==> config.mk <==
export PLATFORM = asap7
export DESIGN_NAME = lieat_radix_4_otfc
export DESIGN_NICKNAME = d
export VERILOG_FILES = /design/src/rtl/lieat_div_pkg.sv /design/src/rtl/lieat_radix_4_otfc_step.sv /design/src/rtl/lieat_radix_4_otfc.sv
export SDC_FILE = /design/constraint.sdc
export NUM_CORES = 1
export LEC_CHECK = 0
export BUFFER_PORTS_ARGS = -buffer_cell BUFx2_ASAP7_75t_R
export CORE_MARGIN = 1.2
export CORE_UTILIZATION = 55
export CORNER = TC
export DETAILED_ROUTE_END_ITERATION = 7
export PLACE_DENSITY = 0.76
export SETUP_SLACK_MARGIN = 15.0
export SYNTH_ARGS = -nofsm -noshare
export SYNTH_HDL_FRONTEND = slang
export SYNTH_SLANG_ARGS = --single-unit
==> constraint.sdc <==
# times in ps, capacitances in fF
create_clock -name clk -period 379 [get_ports clk]
set_clock_uncertainty 15 [all_clocks]
set_input_delay 113.7 -clock clk [delete_from_list [all_inputs] [get_ports clk]]
set_output_delay 113.7 -clock clk [all_outputs]
set_load 1 [all_outputs]
==> src/rtl/lieat_div_pkg.sv <==
// Shared definitions for the radix-4 SRT divider: quotient digit encoding
// (shared with the sign coder) and the OTFC state enum.
package lieat_div_pkg;

   localparam int QUOT_NEG_2 = 0;
   localparam int QUOT_NEG_1 = 1;
   localparam int QUOT_ZERO  = 2;
   localparam int QUOT_POS_1 = 3;
   localparam int QUOT_POS_2 = 4;

   typedef enum logic [1:0] {
      OTFC_IDLE = 2'd0,
      OTFC_ITER = 2'd1,
      OTFC_FIN  = 2'd2,
      OTFC_OUT  = 2'd3
   } otfc_state_e;

endpackage

==> src/rtl/lieat_radix_4_otfc_step.sv <==
// One radix-4 on-the-fly conversion step: (Q, QM, one-hot digit) -> next Q/QM.
// Non-one-hot digits are converted as 0 and flagged.
module lieat_radix_4_otfc_step
   import lieat_div_pkg::*;
#(
   parameter int QUOT_W = 54
) (
   input  logic [QUOT_W-1:0] q,
   input  logic [QUOT_W-1:0] qm,
   input  logic [4:0]        quot,
   output logic [QUOT_W-1:0] q_nxt,
   output logic [QUOT_W-1:0] qm_nxt,
   output logic              onehot_err
);

   logic onehot;

   assign onehot = (quot != 5'd0) && ((quot & (quot - 5'd1)) == 5'd0);

   always_comb begin
      // digit 0 is also the fallback for malformed digits
      q_nxt      = {q[QUOT_W-3:0], 2'b00};
      qm_nxt     = {qm[QUOT_W-3:0], 2'b11};
      onehot_err = !onehot;
      if (onehot) begin
         if (quot[QUOT_POS_2]) begin
            q_nxt  = {q[QUOT_W-3:0], 2'b10};
            qm_nxt = {q[QUOT_W-3:0], 2'b01};
         end else if (quot[QUOT_POS_1]) begin
            q_nxt  = {q[QUOT_W-3:0], 2'b01};
            qm_nxt = {q[QUOT_W-3:0], 2'b00};
         end else if (quot[QUOT_NEG_1]) begin
            q_nxt  = {qm[QUOT_W-3:0], 2'b11};
            qm_nxt = {qm[QUOT_W-3:0], 2'b10};
         end else if (quot[QUOT_NEG_2]) begin
            q_nxt  = {qm[QUOT_W-3:0], 2'b10};
            qm_nxt = {qm[QUOT_W-3:0], 2'b01};
         end
      end
   end

endmodule

==> src/rtl/lieat_radix_4_otfc.sv <==
// Sequential radix-4 OTFC: accumulates Q/QM per digit, applies the final
// remainder-sign correction and hands the quotient out over valid/ready.
module lieat_radix_4_otfc
   import lieat_div_pkg::*;
#(
   parameter int QUOT_W = 54,
   parameter int ITER_W = $clog2(QUOT_W/2+1)
) (
   input  logic              clk,
   input  logic              rst,
   input  logic              flush_i,
   input  logic              start_i,
   input  logic [ITER_W-1:0] iter_num_i,
   input  logic              quot_vld_i,
   input  logic [4:0]        quot_i,
   input  logic              fin_vld_i,
   input  logic              rem_neg_i,
   input  logic              res_rdy_i,
   output logic              res_vld_o,
   output logic [QUOT_W-1:0] quot_o,
   output logic              busy_o,
   output logic              err_o
);

   localparam logic [ITER_W-1:0] MAX_CNT = ITER_W'(QUOT_W/2);

   otfc_state_e       state, state_nxt;
   logic [QUOT_W-1:0] q, qm, q_nxt, qm_nxt;
   logic [ITER_W-1:0] cnt, cnt_start;
   logic              onehot_err;

   assign cnt_start = (iter_num_i > MAX_CNT) ? MAX_CNT : iter_num_i;
   assign res_vld_o = (state == OTFC_OUT);
   assign busy_o    = (state != OTFC_IDLE);

   lieat_radix_4_otfc_step #(.QUOT_W(QUOT_W)) u_step (
      .q          (q),
      .qm         (qm),
      .quot       (quot_i),
      .q_nxt      (q_nxt),
      .qm_nxt     (qm_nxt),
      .onehot_err (onehot_err)
   );

   always_ff @(posedge clk) begin
      if (rst) state <= OTFC_IDLE;
      else     state <= state_nxt;
   end

   always_comb begin
      state_nxt = state;
      if (flush_i) begin
         state_nxt = OTFC_IDLE;
      end else begin
         case (state)
            OTFC_IDLE: if (start_i)
                          state_nxt = (cnt_start == '0) ? OTFC_FIN : OTFC_ITER;
            OTFC_ITER: if (quot_vld_i && cnt == ITER_W'(1)) state_nxt = OTFC_FIN;
            OTFC_FIN:  if (fin_vld_i) state_nxt = OTFC_OUT;
            OTFC_OUT:  if (res_rdy_i) state_nxt = OTFC_IDLE;
            default:   state_nxt = OTFC_IDLE;
         endcase
      end
   end

   always_ff @(posedge clk) begin
      if (rst) begin
         q      <= '0;
         qm     <= '1;
         cnt    <= '0;
         err_o  <= 1'b0;
         quot_o <= '0;
      end else if (flush_i) begin
         // abort keeps the datapath contents; only the count is cleared
         cnt <= '0;
      end else begin
         case (state)
            OTFC_IDLE: if (start_i) begin
               q     <= '0;
               qm    <= '1;
               err_o <= 1'b0;
               cnt   <= cnt_start;
            end
            OTFC_ITER: if (quot_vld_i) begin
               q     <= q_nxt;
               qm    <= qm_nxt;
               err_o <= err_o | onehot_err;
               cnt   <= cnt - ITER_W'(1);
            end
            OTFC_FIN: if (fin_vld_i) quot_o <= rem_neg_i ? qm : q;
            default: ;
         endcase
      end
   end

endmodule
Word-level counts from Yosys, hierarchy flattened

Cells that the tools add are included.

Flip-flop bits (word level): 170
Input bits: 18
Output and inout bits: 57
Logic and storage cells: 65

Add/sub/neg operators: 2
Magnitude comparators: 1
Equality and inequality tests: 9
Multiplexer cells: 30
Bitwise operators: 3
Reduce and logical (&&, ||, !) cells: 14

Operator list:

| kind                                                 | count |
|---|---|
| two-way mux 54 bit                                   | 13 |
| one-hot mux 54 bit (2 select lines)                  | 2 |
| two-way mux 5 bit                                    | 3 |
| two-way mux 2 bit                                    | 7 |
| zero test 5 bit                                      | 2 |
| != test 2 bit, second input constant                 | 5 |
| one-hot mux 5 bit (2 select lines)                   | 1 |
| subtractor 5 x 1 -> 5 bit, second input constant     | 2 |
| one-hot mux 2 bit (4 select lines)                   | 1 |
| AND reduction 4 bit                                  | 2 |
| AND reduction 3 bit                                  | 2 |
| bitwise AND 5 bit                                    | 1 |
| equality test 5 x 1 -> 1 bit, second input constant  | 1 |
| greater-than comparator 5 bit, second input constant | 1 |
| nonzero test 5 bit                                   | 1 |
| equality test 2 bit, second input constant           | 2 |
| nonzero test 2 bit                                   | 2 |
| equality test 2 x 1 -> 1 bit, second input constant  | 1 |
| logical AND 1 bit                                    | 2 |
| zero test 2 bit                                      | 1 |
| two-way mux 1 bit                                    | 2 |
| one-hot mux 1 bit (2 select lines)                   | 1 |
| OR reduction 2 bit                                   | 1 |
| zero test 1 bit                                      | 1 |
| 2 further kinds                                      | 2 |

Longest topological paths before layout

Gate-level depths: netlist of the first run.

Depth after elaboration: 8
Gate-level depth with buffers: 9
Mapped depth without buffers: 6

Modules after synthesis

Synthesis of the first run repeated with hierarchy kept, for this count alone.

Cells, all modules: 1201
Area, all modules: 150.888 sq um

By module, submodules not included:

| module                  | instances | cells an instance | area an instance (sq um) | sequential area each (sq um) |
|---|---|---|---|---|
| lieat_radix_4_otfc      | 1         | 944               | 126.729                  | 49.572 |
| lieat_radix_4_otfc_step | 1         | 257               | 24.159                   | 0.000 |

Worst setup path after synthesis of the first run

Ideal clock, no wire load.

Kind: input to register
Start point: input quot_i[4]
End point: register q[22]
Library setup time: 15.8 ps
Arrival: 312.7 ps
Required time: 348.2 ps
Path slack: 35.5 ps
Cell stages on the path: 9
Buffers on the path: 3
Cells stage by stage: BUFx4f -> OR3x1 -> OR2x2 -> BUFx6f -> BUFx6f -> AND2x2 -> AO21x1 -> OAI22x1 -> AND2x4

Longest elaborated chain between the ends: 7
Elaborated cells between the ends (all ways): 9
Classes of those cells: 1 x add/sub; 4 x mux; 1 x bitwise; 3 x reduce/logical

RTL lines:

| item                                    | RTL line                      | RTL |
|---|---|---|
| from (decl)                             | lieat_radix_4_otfc.sv:15      | `input logic [4:0] quot_i,` |
| subtractor 5 x 1 -> 5 bit               | lieat_radix_4_otfc_step.sv:18 | `assign onehot = (quot != 5'd0) && ((quot & (quot - 5'd1)) == 5'd0);` |
| bitwise AND 5 bit                       | lieat_radix_4_otfc_step.sv:18 |  |
| zero test 5 bit                         | lieat_radix_4_otfc_step.sv:18 |  |
| logical AND 1 bit                       | lieat_radix_4_otfc_step.sv:18 |  |
| two-way mux 54 bit (*)                  | lieat_radix_4_otfc_step.sv:25 | `if (onehot) begin` |
| two-way mux 54 bit (*)                  | lieat_radix_4_otfc.sv:84      | `OTFC_ITER: if (quot_vld_i) begin` |
| one-hot mux 54 bit (2 select lines) (*) | lieat_radix_4_otfc.sv:77      | `case (state)` |
| to (signal assigned)                    | lieat_radix_4_otfc.sv:85      | `q <= q_nxt;` |
| to (decl)                               | lieat_radix_4_otfc.sv:28      | `logic [QUOT_W-1:0] q, qm, q_nxt, qm_nxt;` |

Every way passes the cells marked *; elsewhere a longest branch is shown, timed or not. The select of a mux whose other input is x is not followed.
A chain may end at the register's enable or synchronous reset.

Worst setup path in the final report of the first run

Start point: register state[1]
End point: output busy_o

Longest elaborated chain between the ends: 1

RTL lines:

| item                   | RTL line                 | RTL |
|---|---|---|
| from (decl)            | lieat_radix_4_otfc.sv:27 | `otfc_state_e state, state_nxt;` |
| from (signal assigned) | lieat_radix_4_otfc.sv:47 | `else state <= state_nxt;` |
| nonzero test 2 bit     | lieat_radix_4_otfc.sv:34 | `assign busy_o = (state != OTFC_IDLE);` |
| to (decl)              | lieat_radix_4_otfc.sv:21 | `output logic busy_o,` |

No other way between the ends.

==> results of run 1 <==
==> layer usage <==
metal | wire length, um | up-vias | track usage
M1 | - | 3672 | -
M2 | 1060 | 5089 | 0.235
M3 | 1290 | 500 | 0.197
M4 | 241 | 42 | 0.0223
M5 | 45 | 0 | 0.0196
M6 | 0 | 0 | 0
M7 | 0 | - | 0
==> cell families (layout without fill, tap and decap cells) <==
family,Yosys count,count (layout),synth area share
AND/OR/NAND/NOR,317,317,0.218
flip-flops,170,170,0.365
XOR/XNOR,3,3,0.00365
buffers and inverters,164,203,0.0808
AO/OA/AOI/OAI,401,401,0.333
==> layout by cell type (no fill, tap or decap), drive strengths merged, types with 53 or more instances in the layout <==
cell	n
OR2	59
NAND2	62
INV	76
AOI211	57
AO21	219
AND2	164
OA211	58
DFFHQN	170
OAI22	53
BUF	125
==> stage by stage <==
stage	util	power, mW	std cells	hold WS, ps	cell area, um2
after floorplan	-	0.744	1055	41.4	136
after global placement	0.582	0.762	1176	43.1	140
after detailed placement	0.582	0.763	1176	43.0	140
after CTS	0.608	1.25	1208	29.0	146
after global routing	0.608	1.27	1208	28.4	146
final	0.608	1.24	1208	30.8	146
==> flip-flops by register name, summed over array words and instances, names as in the netlist <==
| name | count |
|---|---|
| q | 54 |
| err_o | 1 |
| quot_o | 54 |
| state | 2 |
| cnt | 5 |
| qm | 54 |
==> where the power goes <==
| group | switching [mW] | total [mW] | leakage (nW) | internal, mW |
|---|---|---|---|---|
| Sequential | 0.0186 | 0.578 | 37.3 | 0.559 |
| Combinational | 0.0906 | 0.167 | 104 | 0.0760 |
| Clock | 0.228 | 0.499 | 8.38 | 0.271 |
==> worst max-delay path, cell delays in order (launching register included) <==
cell      delay, ps
DFFHQNx1         54
BUFx3            34
NAND2x1          19
BUFx2            24
==> cell type report <==
class | count | area [um2] | area share
clock buffer | 21 | 4.56 | 0.0312
timing repair buffer | 104 | 9.13 | 0.0623
multi-input combinational | 721 | 75.3 | 0.514
tap | 114 | 3.32 | 0.0227
inverter | 67 | 2.99 | 0.0204
clock inverter | 11 | 1.59 | 0.0109
sequential | 170 | 49.6 | 0.339
==> path summary, 6_finish.rpt <==
kind                                 start          to  slack, ps  cells past startpoint
worst max-delay path              state[1]      busy_o         32                      3
worst max register to register    state[0]       q[28]         42                      6
worst min register to register  quot_o[19]  quot_o[19]         43                      1
worst min-delay path               flush_i    state[0]         31                      2
==> metrics.md, run 1 <==
| Metric | Value |
|---|---|
| Status | completed |
| Slew Limit Fails | 0 |
| RSZ-0062 raised after global routing | false |
| Maxcap violations | 0 |
| DP HPWL | 1590 um |
| Core area | 241 um2 |
| Die height | 18.1 um |
| Vias in the first global route | between 8000 and 9000 |
| Worst-path clk slew | 18 ps |
| WP data required | 250 ps |
| Post-synthesis sequential area ratio | 0.365 |
| Vias/cell | 7.70 |
| Final setup fails | 0 |
| Crit Path Class | flip-flop to output port |
| Startpoint type of the worst setup path | flip-flop |
| Die Area | 328 um2 |
| Final min period | ~350 ps |
| Seq cells post-synth | 170 |
| Syn Nets | between 1000 and 1500 |
| Synth Instances | 1055 |
| Clk root buf | BUFx4 |
| DRT antenna net count | 0 |
| IO buf count | 74 |
| Worst path arrival time | around 220 ps |
| CTS max path bufs | 2 |
| Fmax | 2.89 GHz |
| DP Worst Slack | 13.8 ps |
| Synthesized area | roughly 140 um2 |
| Setup TNS | 0 ps |
| CTS Buf Count | 17 |
| Relative slew slack | 0.544 |
| GP Congestion | 0.531 |
| Starting Density | 0.564 |
| CTS tree | built |
| Share of cells above drive strength 1 | 0.394 |
| DRC | 0 |
| Fin crit share | 0.914 |
| WL/cell | between 2 and 2.5 um |
| Synth warn | 1 |
| Dominant cell type by area after synthesis | DFFHQNx1 |
| Unique masters post-synth | 30 |
| Slew @ Worst Pin | about 150 ps |
| Syn Area/Cell | 0.129 um2 |
| Post-CTS setup buffers | 0 |
| Worst-skew pair later-pin latency | roughly 85 ps |
| Synth Flop Type | DFFHQNx1 |
| Critical Path End Type | output port |
| Fillcell total | between 1000 and 1500 |
| P_leak | 149 nW |
| Synth area leaders | DFFHQNx1 37%, AO21x1 14%, AND2x2 8.8% |
| Post-layout nets | 1099 |
| Final hold vios | 0 |
| # clock sinks | 170 |
| DR vias | 9303 |
| Cell Pwr Density | approximately 8500 nW/um2 |
| Ys async rst share | 0 |
| Area Growth Syn to Fin | 7.82% |
| Total gr overflow | 0 |
| Routed WL | 2630 um |
| Count leader, synth | AO21x1 |
| I/O pin count | 75 |
| # rows | 57 |
| Die Span X | 18.1 um |
| Largest net degree at the start of global routing | just under 60 |
| First-pass GRT wire length | 4230 um |
| Resized Gates After CTS | 0 |
| Htree depth | 4 |
| HP Class | input pin to flip-flop |
| 1st-pass router iterations | 4 |
| Cts hold-fix bufs | 0 |
| Final WS setup | 32.4 ps |
| VDD IR max | 3.68 mV |
| Diodes inserted | 0 |
| Worst-path fanout max | 14 |
| Synth cell count leaders | 218 x AO21x1, 170 x DFFHQNx1, 137 x AND2x2 |
| Total GRT Usage | 0.0975 |
| Initial drt markers | 191 |
| Post-synth top area share | 0.365 |
No activity file was read; power rests on OpenSTA's default activity.
==> run 2, diff against run 1 <==
- ABC_CLOCK_PERIOD_IN_PS: default -> 379
- CORE_ASPECT_RATIO: default -> 0.9
==> metrics.md, run 2 (same netlist as run 1, synthesis figures left out) <==
| Metric | Value |
|---|---|
| I/O pin count | 75 (unchanged) |
| Final WS setup | 32.4 ps (about the same) |
| Commonest non-fill, non-tap cell in the layout | AO21x1 (unchanged) |
| Post-CTS setup buffers | 0 (unchanged) |
| CTS tree | built (unchanged) |
| Htree depth | 4 (unchanged) |
| M3 Routed Length | 1270 um (was 1290 um) |
| R2R depth | 6 (unchanged) |
| DRC | 0 (unchanged) |
| Final setup fails | 0 (unchanged) |
| HP Class | input pin to flip-flop (unchanged) |
| DP Worst Slack | 15.8 ps (was 13.8 ps) |
| P_leak | 151 nW (was 149 nW) |
| RSZ-0062 raised after global routing | false (unchanged) |
| Maxcap violations | 0 (unchanged) |
| Total GRT Usage | 0.0988 (was 0.0975) |
| Resized Gates After CTS | 0 (unchanged) |
| CTS max path bufs | 2 (unchanged) |
| Fmax | 2.89 GHz (about the same) |
| Largest net degree at the start of global routing | 75 (was 58) |
| Diodes inserted | 0 (unchanged) |
| Die height | 17.3 um (was 18.1 um) |
| Final min period | 347 ps (about the same) |
| Regs by FF count | q x54, qm x54, quot_o x54 (unchanged) |
| CTS Buf Count | 17 (unchanged) |
| Share of cells above drive strength 1 | 0.398 (was 0.394) |
| Worst-skew pair later-pin latency | 85 ps (about the same) |
| Worst path arrival time | 218 ps (about the same) |
| DP HPWL | 1650 um (was 1590 um) |
| Starting Density | 0.566 (was 0.564) |
| WHS | 30.5 ps (was 30.8 ps) |
| Slew @ Worst Pin | 134 ps (was 146 ps) |
| IO buf count | 74 (unchanged) |
| Die Area | 328 um2 (about the same) |
| GP Congestion | 0.544 (was 0.531) |
| Initial drt markers | 244 (was 191) |
| Crit Path Class | flip-flop to output port (unchanged) |
| Setup TNS | 0 ps (unchanged) |
| Cts hold-fix bufs | 0 (unchanged) |
| Slew Limit Fails | 0 (unchanged) |
| DRT antenna net count | 0 (unchanged) |
| Total gr overflow | 0 (unchanged) |
| Max layer used | M5 (unchanged) |
| Finished Cell Area | 148 um2 (was 146 um2) |
| Die Span X | 19.0 um (was 18.1 um) |
| Core Util, Final | 0.615 (was 0.608) |
| Most frequent cells in the layout | 218 x AO21x1, 170 x DFFHQNx1, 137 x AND2x2 (unchanged) |
| WL M2 | 1130 um (was 1060 um) |
| Critical Path End Type | output port (unchanged) |
| WL/cell | 2.24 um (was 2.18 um) |
| WP data required | 250 ps (about the same) |
| Placed cell areas | 141 um2 (was 140 um2) |
| Routed WL | 2710 um (was 2630 um) |
| Clk root buf | BUFx4 (unchanged) |
| DR vias | 9412 (was 9303) |
| Fin crit share | 0.915 (was 0.914) |
| M4 WL post-DR | 266 um (was 241 um) |
| Cell Pwr Density | 8630 nW/um2 (was 8490 nW/um2) |
| Relative slew slack | 0.581 (was 0.544) |
| Core area | 240 um2 (was 241 um2) |
| 1st-pass router iterations | 6 (was 4) |
| Vias/cell | 7.78 (was 7.70) |
| Placed insts | 1177 (was 1176) |
| Worst-path clk slew | 18 ps (about the same) |
| Startpoint type of the worst setup path | flip-flop (unchanged) |
| # clock sinks | 170 (unchanged) |
| VDD IR max | 4.30 mV (was 3.68 mV) |
| Hold Path Depth | 2 (unchanged) |
| Vias in the first global route | 8507 (was 8732) |
| Status | completed (unchanged) |
| Worst-path fanout max | 8 (was 14) |
| # rows | 54 (was 57) |
| Post-layout nets | 1106 (was 1099) |
| First-pass GRT wire length | 4330 um (was 4230 um) |
| Final hold vios | 0 (unchanged) |
| Fin cells | 1209 (was 1208) |
| Total power draw | 1.28 mW (was 1.24 mW) |
| Area Growth Syn to Fin | 8.81% (was 7.82%) |
[run 2: cell types whose count changed in the layout (fill, tap and decap cells not counted)]
cell | before | now
BUFx10 | 20 | 17
BUFx3 | 14 | 20
BUFx6f | 13 | 17
CKINVDCx6p67 | 1 | 2
BUFx24 | 2 | 3
BUFx4f | 1 | 0
INVx8 | 0 | 1
CKINVDCx5p33 | 1 | 2
CKINVDCx8 | 0 | 1
INVx6 | 4 | 1
INVx3 | 3 | 2
[run 2: where the power goes]
group          internal [mW]  switching [mW]  leakage, nW  total [mW]
Clock                  0.295           0.236         9.15       0.531
Sequential             0.559          0.0190         37.3       0.578
Combinational         0.0764          0.0909          105       0.167
[run 2: final timing paths]
path                              endpoint       start  slack, ps
worst max-delay path                busy_o    state[0]         32
worst min-delay path              state[0]     flush_i         31
worst max register to register       q[19]    state[0]         46
worst min register to register  quot_o[31]  quot_o[31]         43
[run 2: cell type report]
| type | count | area [um2] |
|---|---|---|
| tap | 108 | 3.15 |
| inverter | 67 | 2.99 |
| multi-input combinational | 721 | 75.3 |
| clock buffer | 21 | 4.88 |
| sequential | 170 | 49.6 |
| timing repair buffer | 111 | 9.62 |
| fill | 1272 | 92.3 |
| clock inverter | 11 | 2.30 |
[run 2: critical path: stages, from the launching register on]
cell and delay, ps:
DFFHQNx1 79, NAND2x1 29, BUFx2 24
[run 2: layer usage]
metal | vias up | global-route usage
M5 | 0 | 0.0160
M6 | 0 | 0
M1 | 3685 | -
M2 | 5143 | 0.254
M4 | 42 | 0.0225
M7 | - | 0
M3 | 542 | 0.188
==> run 3, diff against run 2 <==
- REMOVE_ABC_BUFFERS: default -> 1
==> metrics.md, run 3 (same netlist as run 1, synthesis figures left out) <==
| Metric | Value |
|---|---|
| Die Area | 328 um2 (unchanged) |
| Slew @ Worst Pin | 121 ps (was 134 ps) |
| Maxcap violations | 0 (unchanged) |
| Regs by FF count | q x54, qm x54, quot_o x54 (unchanged) |
| Placed insts | 1173 (was 1177) |
| WL/cell | 2.16 um (was 2.24 um) |
| Final hold vios | 0 (unchanged) |
| GP Congestion | 0.532 (was 0.544) |
| Routed WL | 2600 um (was 2710 um) |
| P_leak | 150 nW (was 151 nW) |
| Critical Path End Type | output port (unchanged) |
| First-pass GRT wire length | 4260 um (was 4330 um) |
| Post-CTS setup buffers | 0 (unchanged) |
| Startpoint type of the worst setup path | flip-flop (unchanged) |
| Fmax | 2.82 GHz (was 2.89 GHz) |
| Htree depth | 4 (unchanged) |
| CTS tree | built (unchanged) |
| Resized Gates After CTS | 0 (unchanged) |
| M4 WL post-DR | 240 um (was 266 um) |
| CTS Buf Count | 17 (unchanged) |
| Final setup fails | 0 (unchanged) |
| Finished Cell Area | 146 um2 (was 148 um2) |
| Placed cell areas | 140 um2 (was 141 um2) |
| 1st-pass router iterations | 4 (was 6) |
| WL M2 | 1090 um (was 1130 um) |
| DP HPWL | 1600 um (was 1650 um) |
| # clock sinks | 170 (unchanged) |
| Total power draw | 1.22 mW (was 1.28 mW) |
| M3 Routed Length | 1240 um (was 1270 um) |
| DRT antenna net count | 0 (unchanged) |
| Most frequent cells in the layout | 218 x AO21x1, 170 x DFFHQNx1, 137 x AND2x2 (unchanged) |
| Worst-skew pair later-pin latency | 85 ps (about the same) |
| Cts hold-fix bufs | 0 (unchanged) |
| Worst-path fanout max | 10 (was 8) |
| Core Util, Final | 0.607 (was 0.615) |
| Worst-path clk slew | 17 ps (was 18 ps) |
| Slew Limit Fails | 0 (unchanged) |
| Vias in the first global route | 8585 (was 8507) |
| Vias/cell | 7.82 (was 7.78) |
| Area Growth Syn to Fin | 7.36% (was 8.81%) |
| Setup TNS | 0 ps (unchanged) |
| HP Class | input pin to flip-flop (unchanged) |
| RSZ-0062 raised after global routing | false (unchanged) |
| IO buf count | 74 (unchanged) |
| Clk root buf | BUFx4 (unchanged) |
| Share of cells above drive strength 1 | 0.395 (was 0.398) |
| Total GRT Usage | 0.0959 (was 0.0988) |
| Fin crit share | 0.934 (was 0.915) |
| Die Span X | 19.0 um (unchanged) |
| Worst path arrival time | 225 ps (was 218 ps) |
| Final WS setup | 24.9 ps (was 32.4 ps) |
| Final min period | 354 ps (was 347 ps) |
| Largest net degree at the start of global routing | 55 (was 75) |
| DP Worst Slack | 14.4 ps (was 15.8 ps) |
| Total gr overflow | 0 (unchanged) |
| Status | completed (unchanged) |
| Commonest non-fill, non-tap cell in the layout | AO21x1 (unchanged) |
| Core area | 240 um2 (unchanged) |
| CTS max path bufs | 2 (unchanged) |
| # rows | 54 (unchanged) |
| Cell Pwr Density | 8340 nW/um2 (was 8630 nW/um2) |
| I/O pin count | 75 (unchanged) |
| Fin cells | 1203 (was 1209) |
| Starting Density | 0.566 (unchanged) |
| WHS | 30.4 ps (was 30.5 ps) |
| DRC | 0 (unchanged) |
| Relative slew slack | 0.621 (was 0.581) |
| Post-layout nets | 1103 (was 1106) |
| Diodes inserted | 0 (unchanged) |
| WP data required | 250 ps (about the same) |
| Die height | 17.3 um (unchanged) |
| Initial drt markers | 249 (was 244) |
| DR vias | 9404 (was 9412) |
| VDD IR max | 4.88 mV (was 4.30 mV) |
| Crit Path Class | flip-flop to output port (unchanged) |
-- run 3: power breakdown --
part	switching [mW]	internal, mW
Clock	0.207	0.263
Combinational	0.0909	0.0770
Sequential	0.0185	0.560
Total	0.317	0.900
-- run 3: path summary, 6_finish.rpt --
check / depth (start not counted) / start / to / slack [ps]
setup / recovery: 3 / state[1] / busy_o / 25
hold reg to reg: 1 / quot_o[49] / quot_o[49] / 43
hold / removal: 2 / flush_i / state[0] / 30
setup reg to reg: 6 / state[0] / q[21] / 52
-- run 3: final cells by class --
cell class,count,area (um2)
timing repair buffer,108,9.59
fill,1278,94.3
clock buffer,21,4.56
tap,108,3.15
clock inverter,8,0.685
multi-input combinational,721,75.3
sequential,170,49.6
inverter,67,2.99
-- run 3: worst max-delay path, stage by stage (launching register included) --
cell and delay (ps):
DFFHQNx1 63, BUFx3 35, NAND2x1 17, BUFx2 24
-- run 3: routing by layer --
metal  GRT usage  vias up  share of wire
M1             -     3676              -
M2         0.243     5116           0.42
M3         0.185      564           0.47
M4        0.0249       48          0.092
M5        0.0140        0          0.014
M6             0        0              0
M7             0        -              0
